`src/rtl/updi_start_ctrl.sv`:
```
// Debounced push-button start control for a UPDI programmer, with run/done/error status LEDs.
// Latency: btn_raw rise -> press after 2 + DEBOUNCE_CYCLES edges; start follows one edge later.
// No backpressure: a press seen while a run is starting or active is dropped, never queued.
module updi_start_ctrl #(
  parameter int DEBOUNCE_CYCLES     = 100000,
  parameter int BUSY_TIMEOUT_CYCLES = 1000,
  parameter int BLINK_DIV           = 5000000
) (
  input  logic clk,
  input  logic rst,
  input  logic btn_raw,
  input  logic prog_busy,
  output logic start,
  output logic led_run,
  output logic led_done,
  output logic led_error
);

  localparam int DW = $clog2(DEBOUNCE_CYCLES + 1);
  localparam int TW = $clog2(BUSY_TIMEOUT_CYCLES + 1);
  localparam int BW = $clog2(BLINK_DIV + 1);

  localparam logic [DW-1:0] DEB_LAST   = DW'(DEBOUNCE_CYCLES - 1);
  localparam logic [DW-1:0] DEB_MAX    = '1;
  localparam logic [TW-1:0] TMO_LAST   = TW'(BUSY_TIMEOUT_CYCLES - 1);
  localparam logic [BW-1:0] BLINK_LAST = BW'(BLINK_DIV - 1);

  typedef enum logic [2:0] {
    ST_IDLE,
    ST_START,
    ST_WAIT,
    ST_RUN,
    ST_DONE,
    ST_ERROR
  } state_t;

  logic          sync1;
  logic          btn_s;
  logic          btn_stable;
  logic [DW-1:0] deb_cnt;
  logic          press;

  state_t        state;
  state_t        state_nxt;
  logic [TW-1:0] tmo_cnt;
  logic [TW-1:0] tmo_nxt;
  logic [BW-1:0] blink_cnt;
  logic [BW-1:0] blink_nxt;
  logic          err_nxt;

  // Synchronise the raw button, debounce it, and emit press on an accepted 0->1 change.
  always_ff @(posedge clk) begin
    if (!rst) begin
      sync1      <= 1'b0;
      btn_s      <= 1'b0;
      btn_stable <= 1'b0;
      deb_cnt    <= '0;
      press      <= 1'b0;
    end else begin
      sync1 <= btn_raw;
      btn_s <= sync1;
      press <= 1'b0;
      if (btn_s == btn_stable) begin
        deb_cnt <= '0;
      end else if (deb_cnt == DEB_LAST) begin
        // Press is registered alongside btn_stable, so it lines up with the rising edge.
        btn_stable <= btn_s;
        deb_cnt    <= '0;
        press      <= btn_s;
      end else if (deb_cnt != DEB_MAX) begin
        deb_cnt <= deb_cnt + 1'b1;
      end
    end
  end

  // Next-state, timeout counter and blink phase; outputs are derived from the next state.
  always_comb begin
    state_nxt = state;
    tmo_nxt   = tmo_cnt;
    blink_nxt = blink_cnt;
    err_nxt   = led_error;
    case (state)
      ST_IDLE: begin
        // A busy line that is already high here is ignored; only a press starts a run.
        if (press) state_nxt = ST_START;
      end
      ST_START: begin
        tmo_nxt   = '0;
        state_nxt = ST_WAIT;
      end
      ST_WAIT: begin
        // Busy wins over the final timeout count.
        if (prog_busy) begin
          state_nxt = ST_RUN;
        end else if (tmo_cnt == TMO_LAST) begin
          state_nxt = ST_ERROR;
        end else begin
          tmo_nxt = tmo_cnt + 1'b1;
        end
      end
      ST_RUN: begin
        // Any drop of busy ends the run; glitches are not filtered.
        if (!prog_busy) state_nxt = ST_DONE;
      end
      ST_DONE: begin
        if (press) state_nxt = ST_START;
      end
      ST_ERROR: begin
        if (press) begin
          state_nxt = ST_START;
        end else if (blink_cnt == BLINK_LAST) begin
          blink_nxt = '0;
          err_nxt   = ~led_error;
        end else begin
          blink_nxt = blink_cnt + 1'b1;
        end
      end
      default: state_nxt = ST_IDLE;
    endcase

    // The blink starts high with a fresh phase on entry, and is dark outside ERROR.
    if (state_nxt == ST_ERROR && state != ST_ERROR) begin
      err_nxt   = 1'b1;
      blink_nxt = '0;
    end else if (state_nxt != ST_ERROR) begin
      err_nxt   = 1'b0;
      blink_nxt = '0;
    end
  end

  // State register plus registered outputs decoded from the next state.
  always_ff @(posedge clk) begin
    if (!rst) begin
      state     <= ST_IDLE;
      tmo_cnt   <= '0;
      blink_cnt <= '0;
      start     <= 1'b0;
      led_run   <= 1'b0;
      led_done  <= 1'b0;
      led_error <= 1'b0;
    end else begin
      state     <= state_nxt;
      tmo_cnt   <= tmo_nxt;
      blink_cnt <= blink_nxt;
      start     <= (state_nxt == ST_START);
      led_run   <= (state_nxt == ST_WAIT) || (state_nxt == ST_RUN);
      led_done  <= (state_nxt == ST_DONE);
      led_error <= err_nxt;
    end
  end

endmodule
```
`config.mk`:
```
export PLATFORM = ihp-sg13g2
export DESIGN_NAME = updi_start_ctrl
export DESIGN_NICKNAME = d
export VERILOG_FILES = /design/src/rtl/updi_start_ctrl.sv
export SDC_FILE = /design/constraint.sdc
export NUM_CORES = 1
export LEC_CHECK = 0
export BUFFER_PORTS_ARGS = -buffer_cell sg13g2_buf_4
export CAP_MARGIN = 20
export CORE_ASPECT_RATIO = 0.9
export CORE_MARGIN = 25
export CORE_UTILIZATION = 62
export CTS_BUF_LIST = sg13g2_buf_8
export CTS_CLUSTER_SIZE = 5
export DETAILED_ROUTE_END_ITERATION = 8
export GPL_TIMING_DRIVEN = 1
export PLACE_DENSITY = 0.84
export RECOVER_POWER = 25
export SYNTH_ARGS = -nofsm -noshare
export SYNTH_HDL_FRONTEND = slang
export SYNTH_SLANG_ARGS = --single-unit
```
`constraint.sdc`:
```
create_clock -name clk -period 1.67 [get_ports clk]
set_input_delay 0.167 -clock clk [delete_from_list [all_inputs] [get_ports clk]]
set_output_delay 0.167 -clock clk [all_outputs]
set_load 0.01 [all_outputs]
```
==> results of run 1 <==
==> power breakdown <==
part	total (mW)	internal (mW)	switching, mW
clock network	1.13	0.744	0.388
registers	1.95	1.95	0.00116
logic	0.0309	0.00614	0.0247
==> cell usage in the layout (no fill, tap or decap), drive strengths merged <==
cell type | Yosys | routed
o21ai | 8 | 8
a21oi | 14 | 14
nand2 | 19 | 19
a22oi | 1 | 1
inv | 16 | 20
xnor2 | 14 | 14
nand4 | 18 | 18
a221oi | 1 | 1
or2 | 6 | 6
nand2b | 5 | 5
or3 | 1 | 1
dfrbpq | 60 | 60
buf | 13 | 36
and2 | 13 | 13
nor3 | 14 | 14
a21o | 5 | 5
nor2 | 50 | 50
dlygate4sd2 | 0 | 1
mux2 | 6 | 6
tiehi | 1 | 60
and4 | 3 | 3
nand3 | 19 | 19
xor2 | 21 | 21
nor4 | 11 | 11
nor2b | 13 | 13
==> routing by layer <==
metal	global-route usage (%)	part of all wire, %	vias up
Metal1	-	-	1280
Metal2	13.5	55	1027
Metal3	8.64	43	44
Metal4	0	1.9	0
Metal5	0	0	-
==> through the flow <==
stage          hold slack [ps]  cell area (um^2)  utilization [%]  cells  setup WS (ps)
2_1_floorplan              249              6100                -    391            482
5_1_grt                   88.2              6540             75.0    419            102
6_report                   102              6540             75.0    419            290
3_3_place_gp               251              6150             70.5    398            354
4_1_cts                   91.5              6570             75.3    419            282
3_5_place_dp               252              6150             70.5    398            299
==> final cells by class <==
type | count | area [um^2]
sequential | 60 | 2940
multi-input combinational | 242 | 2480
fill | 380 | 2180
tie | 60 | 435
clock buffer | 17 | 401
timing repair buffer | 20 | 174
inverter | 16 | 87.1
clock inverter | 4 | 21.8
==> sequential cells by signal, summed over array words and instances, names as in the netlist <==
name,count
blink_cnt,23
deb_cnt,17
tmo_cnt,10
state,2
btn_s,1
btn_stable,1
led_done,1
led_error,1
led_run,1
press,1
start,1
sync1,1
==> logic make-up after synthesis <==
| group | synth area share [%] |
|---|---|
| simple gates | 27.7 |
| flops | 51.8 |
| xor+xnor | 8.95 |
| compound gates | 5.11 |
| buf+inv | 4.38 |
| mux | 1.92 |
| other cells | 0.128 |
==> synth_stat cells <==
cell type | n | share of area, %
dfrbpq_1 | 60 | 52
nor2_1 | 40 | 5.1
xor2_1 | 21 | 5.4
nand2_1 | 19 | 2.4
nand3_1 | 19 | 3.0
nand4_1 | 18 | 3.5
inv_1 | 16 | 1.5
a21oi_1 | 14 | 2.2
xnor2_1 | 14 | 3.6
and2_1 | 13 | 2.1
nor2b_1 | 13 | 2.1
nor3_1 | 13 | 2.1
nor2_2 | 10 | 1.9
nor4_1 | 9 | 1.7
o21ai_1 | 8 | 1.3
buf_1 | 7 | 0.90
mux2_1 | 6 | 1.9
or2_1 | 6 | 0.96
nand2b_1 | 5 | 0.80
a21o_1 | 4 | 0.90
and4_1 | 3 | 0.77
buf_2 | 3 | 0.48
nor4_2 | 2 | 0.77
a21o_2 | 1 | 0.26
a221oi_1 | 1 | 0.26
a22oi_1 | 1 | 0.19
buf_16 | 1 | 0.80
buf_4 | 1 | 0.26
buf_8 | 1 | 0.42
nor3_2 | 1 | 0.29
or3_1 | 1 | 0.22
tiehi | 1 | 0.13
==> worst max path at each step <==
stage / start / end / slack [ps] / cells after the start
after global routing: deb_cnt[11] / deb_cnt[3] / 100 / 5
final: tmo_cnt[0] / blink_cnt[5] / 290 / 7
after CTS: tmo_cnt[0] / blink_cnt[5] / 280 / 7
after global placement: tmo_cnt[0] / blink_cnt[3] / 350 / 7
after detailed placement: tmo_cnt[0] / blink_cnt[5] / 300 / 7
after floorplan: tmo_cnt[0] / blink_cnt[21] / 480 / 7
==> results_dict.tcl, run 1 <==
set metrics [dict create \
    status "finished, violations left" \
    violations "max-fanout violations" \
    endpoint_kind "flip-flop" \
    grt_pass1_vias 2359 \
    fin_crit_sh_pct 82.6 \
    slowest_delay_ps 220 \
    final_layout_size_suffix_gt1_share_pct 8.11 \
    wl_mm 7.55 \
    rows 23 \
    dr_wl_metal4_um 143 \
    r2r_setup_slack_ps 290 \
    leakage_nw 168 \
    crit_chain "nand3_1 -> nor4_2 -> a21o_2 -> nand3_1 -> buf_4 -> buf_1 -> nor2_1" \
    antenna_left 0 \
    setup_viol 0 \
    cap_violations 0 \
    numCtsBuffers 17 \
    cp_slowest_cell "dfrbpq_1" \
    metal2Wirelength_mm 4.18 \
    cp-start-kind "flip-flop" \
    die_area_um2 21200 \
    vias 2351 \
    n_antenna_cell 0 \
    place_hpwl_mm 5.71 \
    dr_wl_metal3_mm 3.22 \
    avgSynthCellArea_um2 17.1 \
    ios 8 \
    crit_family "simple AND/OR/NAND/NOR gates" \
    seq_area_frac_synth_pct 51.8 \
    drtIter0Drc 147 \
    start_util_pct 65.1 \
    postCtsSetupBuffers 0 \
    r2r_start "tmo_cnt[0]" \
    maxSlewViolCount 0 \
    clock-sinks 60 \
    path_class "reg2reg" \
    synth.distinct_cells 32 \
    cts_tree "built" \
    vias_per_cell 5.61 \
    coreArea_um2 8720 \
    vdd_drop_max_uv 3330 \
    rr_worst_depth 7 \
    min_period_ps 1380 \
    p_per_area_nw_per_um2 476 \
    tapCellCount 0 \
    setup_tns_ps 0 \
    fmax_ghz 0.725 \
    relSlewSlack_pct 86.2 \
    cts.reportedPaths.clkPinSlew_ps 30 \
    whs_endpoint "sync1" \
    cp_num_buf_inv 2 \
    grt_pass1_wl_mm 13.2 \
    tightest_slew_ps 346 \
    hold_buffers 0 \
    whs_path_depth 2 \
    dr.pass1.iters 6 \
    grt_overflow 0 \
    rsz0062_at_grt "no" \
    yosys_warnings 1 \
    wl_per_cell_um 18.0 \
    cpMostUsedCell "nand3_1" \
    drc 0 \
    reg2reg_to "blink_cnt[5]" \
    critical_path_required_ps 1760 \
    cp_max_fo 8 \
    portBuffers 7 \
    drv_fanout 1 \
    ctsResizeCount 0 \
    synth_seq_cells 60 \
    syn-instance-count 332 \
    dieWidth_um 151 \
    chipHeight_um 141 \
    hold_violations 0 \
    place_congestion 0.454 \
    h-tree-depth 4 \
    fin_nets 421 \
    grt_usage_pct 5.40 \
    cts-root-buf "buf_8" \
    crit_arrival_ps 1470 \
    synthesis.area_um2 5680 \
    grt_max_degree 17 \
    fin_total_pwr_mw 3.11 \
    worst_hold_path_type "in2reg" \
    clock-skew-final_ps 3.13 \
    clkLatencyLatePin_ps 220 \
    clock_path_buffers 2 \
    area_growth_pct 15.2 \
    antenna_found_initial 0 \
    hold_start "btn_raw" \
]
Power figures use the tool's default switching activity.
==> run 2, diff against run 1 <==
--- a/config.mk
+++ b/config.mk
@@ -9,12 +9,12 @@
 export CAP_MARGIN = 20
 export CORE_ASPECT_RATIO = 0.9
 export CORE_MARGIN = 25
-export CORE_UTILIZATION = 62
+export CORE_UTILIZATION = 56
 export CTS_BUF_LIST = sg13g2_buf_8
 export CTS_CLUSTER_SIZE = 5
 export DETAILED_ROUTE_END_ITERATION = 8
 export GPL_TIMING_DRIVEN = 1
-export PLACE_DENSITY = 0.84
+export PLACE_DENSITY = 0.8
 export RECOVER_POWER = 25
 export SYNTH_ARGS = -nofsm -noshare
 export SYNTH_HDL_FRONTEND = slang
==> constraint.sdc (replaced) <==
create_clock -name clk -period 1.15 [get_ports clk]
set_input_delay 0.115 -clock clk [delete_from_list [all_inputs] [get_ports clk]]
set_output_delay 0.115 -clock clk [all_outputs]
set_load 0.01 [all_outputs]
==> results_dict.tcl, run 2 (same netlist as run 1, synthesis figures left out) <==
set metrics [dict create \
    fin_crit_sh_pct 101 \
    path_class "reg2reg" \
    tightest_slew_ps 232 \
    place_hpwl_mm 6.34 \
    clock-skew-final_ps 7.81 \
    wl_per_cell_um 18.8 \
    setup_viol 5 \
    violations "max-fanout violations, negative setup slack" \
    reg2reg_to "deb_cnt[9]" \
    grt_overflow 0 \
    grt_pass1_wl_mm 14.5 \
    chipHeight_um 146 \
    grt_pass1_vias 2544 \
    h-tree-depth 4 \
    rsz0062_at_grt "yes" \
    largest_register_ff_count 23 \
    tapCellCount 0 \
    hold_buffers 0 \
    coreArea_um2 9580 \
    n_antenna_cell 0 \
    min_period_ps 1170 \
    mostFrequentLayoutCells "tiehi, buf_1, dfrbpq_1" \
    clkLatencyLatePin_ps 220 \
    top_register "blink_cnt" \
    cap_violations 0 \
    rows 24 \
    whs_path_depth 2 \
    cp-start-kind "flip-flop" \
    drv_fanout 1 \
    cts.reportedPaths.clkPinSlew_ps 30 \
    grt_usage_pct 5.54 \
    place_congestion 0.477 \
    whs_endpoint "sync1" \
    cts_tree "built" \
    fill_cells 408 \
    start_util_pct 59.2 \
    clock_path_buffers 2 \
    final_common_cell "tiehi" \
    rr_worst_depth 7 \
    multi_input_area_um2 2590 \
    grt_max_degree 17 \
    vias_per_cell 5.37 \
    relSlewSlack_pct 90.7 \
    hold_start "btn_raw" \
    maxSlewViolCount 0 \
    top_regs "blink_cnt x23, deb_cnt x17, tmo_cnt x10" \
    worst_hold_path_type "in2reg" \
    fin_total_pwr_mw 4.62 \
    wl_mm 9.13 \
    portBuffers 7 \
    die_area_um2 22700 \
    critical_path_required_ps 1250 \
    vias 2604 \
    endpoint_kind "flip-flop" \
    dr.pass1.iters 4 \
    antenna_found_initial 0 \
    final_layout_size_suffix_gt1_share_pct 18.6 \
    area_growth_pct 28.0 \
    r2r_setup_slack_ps -20 \
    dieWidth_um 156 \
    pre_cts_slack_ps -62.0 \
    r2r_start "deb_cnt[9]" \
    p_per_area_nw_per_um2 636 \
    leakage_nw 184 \
    fin_nets 476 \
    drtIter0Drc 175 \
    regArea_um2 2970 \
    antenna_left 0 \
    cts-root-buf "buf_8" \
    ios 8 \
    hold_violations 0 \
    fmax_ghz 0.858 \
    crit_arrival_ps 1260 \
    numCtsBuffers 17 \
    vdd_drop_max_uv 8600 \
    drc 0 \
    clock-sinks 60 \
    status "finished, violations left" \
    cp_max_fo 5 \
    layout_setup_ws_ps -15.6 \
]
-- run 2: cell types whose count changed in the layout (fill, tap and decap cells not counted), sizes merged --
cell  delta
buf     +55
inv     +11
-- run 2: worst max-delay path by stage --
stage               cells after the start         start             to  slack, ps
floorplan                               7    tmo_cnt[0]  blink_cnt[21]        -30
global route                            7  blink_cnt[0]   blink_cnt[8]        -80
CTS                                     6    deb_cnt[5]    deb_cnt[10]          3
global placement                        7      state[0]   blink_cnt[2]         20
detailed placement                      5  blink_cnt[6]  blink_cnt[22]        -60
finish                                  7    deb_cnt[9]     deb_cnt[9]        -20
-- run 2: where the power goes --
| group | internal (mW) | switching, mW |
|---|---|---|
| combinational | 0.0104 | 0.0384 |
| sequential | 2.83 | 0.00159 |
| clock | 1.11 | 0.625 |
| total | 3.95 | 0.665 |
-- run 2: metrics by stage --
step | hold slack (ps) | util (%) | std cells | setup TNS [ps] | cell area, um^2
global route | 33.1 | 75.8 | 485 | -1960 | 7260
global placement | 252 | 67.1 | 434 | 0 | 6430
finish | 49.5 | 75.8 | 485 | -71.2 | 7260
CTS | 41.1 | 73.0 | 471 | 0 | 6990
floorplan | 206 | - | 391 | -252 | 6110
detailed placement | 255 | 67.1 | 434 | -274 | 6430
-- run 2: final cells by class --
class | instances | area share [%]
Clock buffer | 17 | 5.52
Timing Repair Buffer | 75 | 9.59
Tie cell | 60 | 5.99
Inverter | 16 | 1.20
Clock inverter | 15 | 1.12
Multi-Input combinational cell | 242 | 35.7
Sequential cell | 60 | 40.9
-- run 2: metal layers --
metal	global-route usage [%]	wire, um	up-vias
Metal2	15.0	5150	1111
Metal4	0	499	0
Metal3	7.92	3480	83
Metal1	-	-	1410
Metal5	0	0	-
-- run 2: critical path: stages, from the launching register on --
cell      delay [ps]
dfrbpq_2         210
nand4_1          200
buf_1            180
nor2_2           130
buf_1            120
nor2_1            60
xnor2_1          100
nor2_1            50
-- run 2: what timing repair did --
action | 4_1_cts | 5_1_grt
hold endpoints to repair | 0 | 0
pin swaps | 7 | 26
setup buffers | 5 | 14
setup endpoints to repair | 28 | 47
resized for setup | 7 | 44
==> run 3, diff against run 2 <==
--- a/config.mk
+++ b/config.mk
@@ -9,12 +9,12 @@
 export CAP_MARGIN = 20
 export CORE_ASPECT_RATIO = 0.9
 export CORE_MARGIN = 25
-export CORE_UTILIZATION = 56
+export CORE_UTILIZATION = 38
 export CTS_BUF_LIST = sg13g2_buf_8
 export CTS_CLUSTER_SIZE = 5
 export DETAILED_ROUTE_END_ITERATION = 8
 export GPL_TIMING_DRIVEN = 1
-export PLACE_DENSITY = 0.8
+export PLACE_DENSITY = 0.58
 export RECOVER_POWER = 25
 export SYNTH_ARGS = -nofsm -noshare
 export SYNTH_HDL_FRONTEND = slang
==> results_dict.tcl, run 3 (same netlist as run 1, synthesis figures left out) <==
set metrics [dict create \
    status "finished, violations left" \
    violations "max-fanout violations, negative setup slack" \
    cap_violations 0 \
    n_antenna_cell 0 \
    setup_viol 2 \
    top_regs "blink_cnt x23, deb_cnt x17, tmo_cnt x10" \
    chipHeight_um 166 \
    place_congestion 0.498 \
    hold_violations 0 \
    setup_tns_ps -7.86 \
    final_layout_size_suffix_gt1_share_pct 16.1 \
    die_area_um2 29700 \
    mostFrequentLayoutCells "buf_1, tiehi, dfrbpq_1" \
    place_hpwl_mm 6.46 \
    largest_register_ff_count 23 \
    dr.pass1.iters 4 \
    fin_crit_sh_pct 101 \
    area_growth_pct 29.0 \
    regArea_um2 2950 \
    multi_input_area_um2 2580 \
    grt_pass1_wl_mm 14.9 \
    antenna_left 0 \
    place_area_um2 6520 \
    critical_path_required_ps 1260 \
    clock_path_buffers 2 \
    cts.reportedPaths.clkPinSlew_ps 30 \
    relSlewSlack_pct 91.9 \
    fill_cells 867 \
    coreArea_um2 14500 \
    dieWidth_um 179 \
    cts-root-buf "buf_8" \
    slowest_delay_ps 220 \
    wl_mm 8.93 \
    grt_pass1_vias 2596 \
    path_class "reg2reg" \
    crit_arrival_ps 1260 \
    vias_per_cell 5.18 \
    portBuffers 7 \
    h-tree-depth 4 \
    cp_slowest_cell "dfrbpq_1" \
    vdd_drop_max_uv 6960 \
    pre_cts_slack_ps -62.0 \
    cts_tree "built" \
    final_area_um2 7320 \
    clkLatencyLatePin_ps 220 \
    tapCellCount 0 \
    leakage_nw 476 \
    placed_cells 444 \
    vias 2580 \
    ios 8 \
    worst_hold_path_type "in2reg" \
    layout_setup_ws_ps -5.79 \
    final_common_cell "buf_1" \
    start_util_pct 39.1 \
    maxSlewViolCount 0 \
    fin_hold_ws_ps 51.1 \
    antenna_found_initial 0 \
    numCtsBuffers 17 \
    grt_overflow 0 \
    tightest_slew_ps 204 \
    rows 30 \
    clock-skew-final_ps 5.52 \
    fmax_ghz 0.865 \
    rsz0062_at_grt "yes" \
    wl_per_cell_um 17.9 \
    hold_buffers 0 \
    drtIter0Drc 86 \
    cpMostUsedCell "nand4_1" \
    p_per_area_nw_per_um2 635 \
    finalNonFillerCells 498 \
    drv_fanout 1 \
    cp-start-kind "flip-flop" \
    clock-sinks 60 \
    crit_chain "nand4_1 -> buf_2 -> nor4_2 -> nand4_1 -> xor2_1 -> nor2_2" \
    cp_max_fo 4 \
    min_period_ps 1160 \
    fin_nets 489 \
    endpoint_kind "flip-flop" \
    grt_max_degree 17 \
    top_register "blink_cnt" \
    grt_usage_pct 4.30 \
    drc 0 \
]
==> run 3: layout make-up <==
class | count | area share (%)
tie cells | 60 | 5.95
inverters | 16 | 1.19
repair buffers | 88 | 10.7
clock inverters | 15 | 1.12
multi-input cells | 242 | 35.2
flip-flops and latches | 60 | 40.3
clock buffers | 17 | 5.48
==> run 3: worst max-delay path, delay by kind of cell, from the launching register on <==
family,cells,cell delay [ps]
AND/OR/NAND/NOR,4,560
buffers and inverters,1,120
XOR/XNOR,1,140
flip-flops,1,220
==> run 3: worst paths after layout <==
| check | startpoint | to | slack, ps | cells after the start |
|---|---|---|---|---|
| max | blink_cnt[6] | blink_cnt[17] | -6 | 6 |
| min | btn_raw | sync1 | 50 | 2 |
| max reg2reg | blink_cnt[6] | blink_cnt[17] | -6 | 6 |
| min reg2reg | sync1 | btn_s | 260 | 1 |
==> run 3: per-stage QoR <==
stage	total power, mW	utilization, %
after global placement	2.90	44.8
final	4.65	50.4
after detailed placement	2.90	44.8
after global routing	4.80	50.4
after CTS	4.68	48.5
after floorplan	2.89	-
==> run 3: metal layers <==
| layer | up-vias | track usage, % | wire length [um] |
|---|---|---|---|
| Metal1 | 1433 | - | - |
| Metal2 | 1117 | 10.1 | 4940 |
| Metal3 | 30 | 7.34 | 3930 |
| Metal4 | 0 | 0 | 61 |
| Metal5 | - | 0 | 0 |
==> run 3: power breakdown <==
group	internal [mW]	switching, mW	total (mW)
clock network	1.11	0.655	1.77
logic	0.0105	0.0384	0.0489
registers	2.83	0.00140	2.83
==> run 3: repair_timing <==
item | CTS | global route
endpoints found under the setup margin | 13 | 48
setup buffers | 6 | 17
pin swaps | 5 | 23
gates resized for setup | 1 | 37
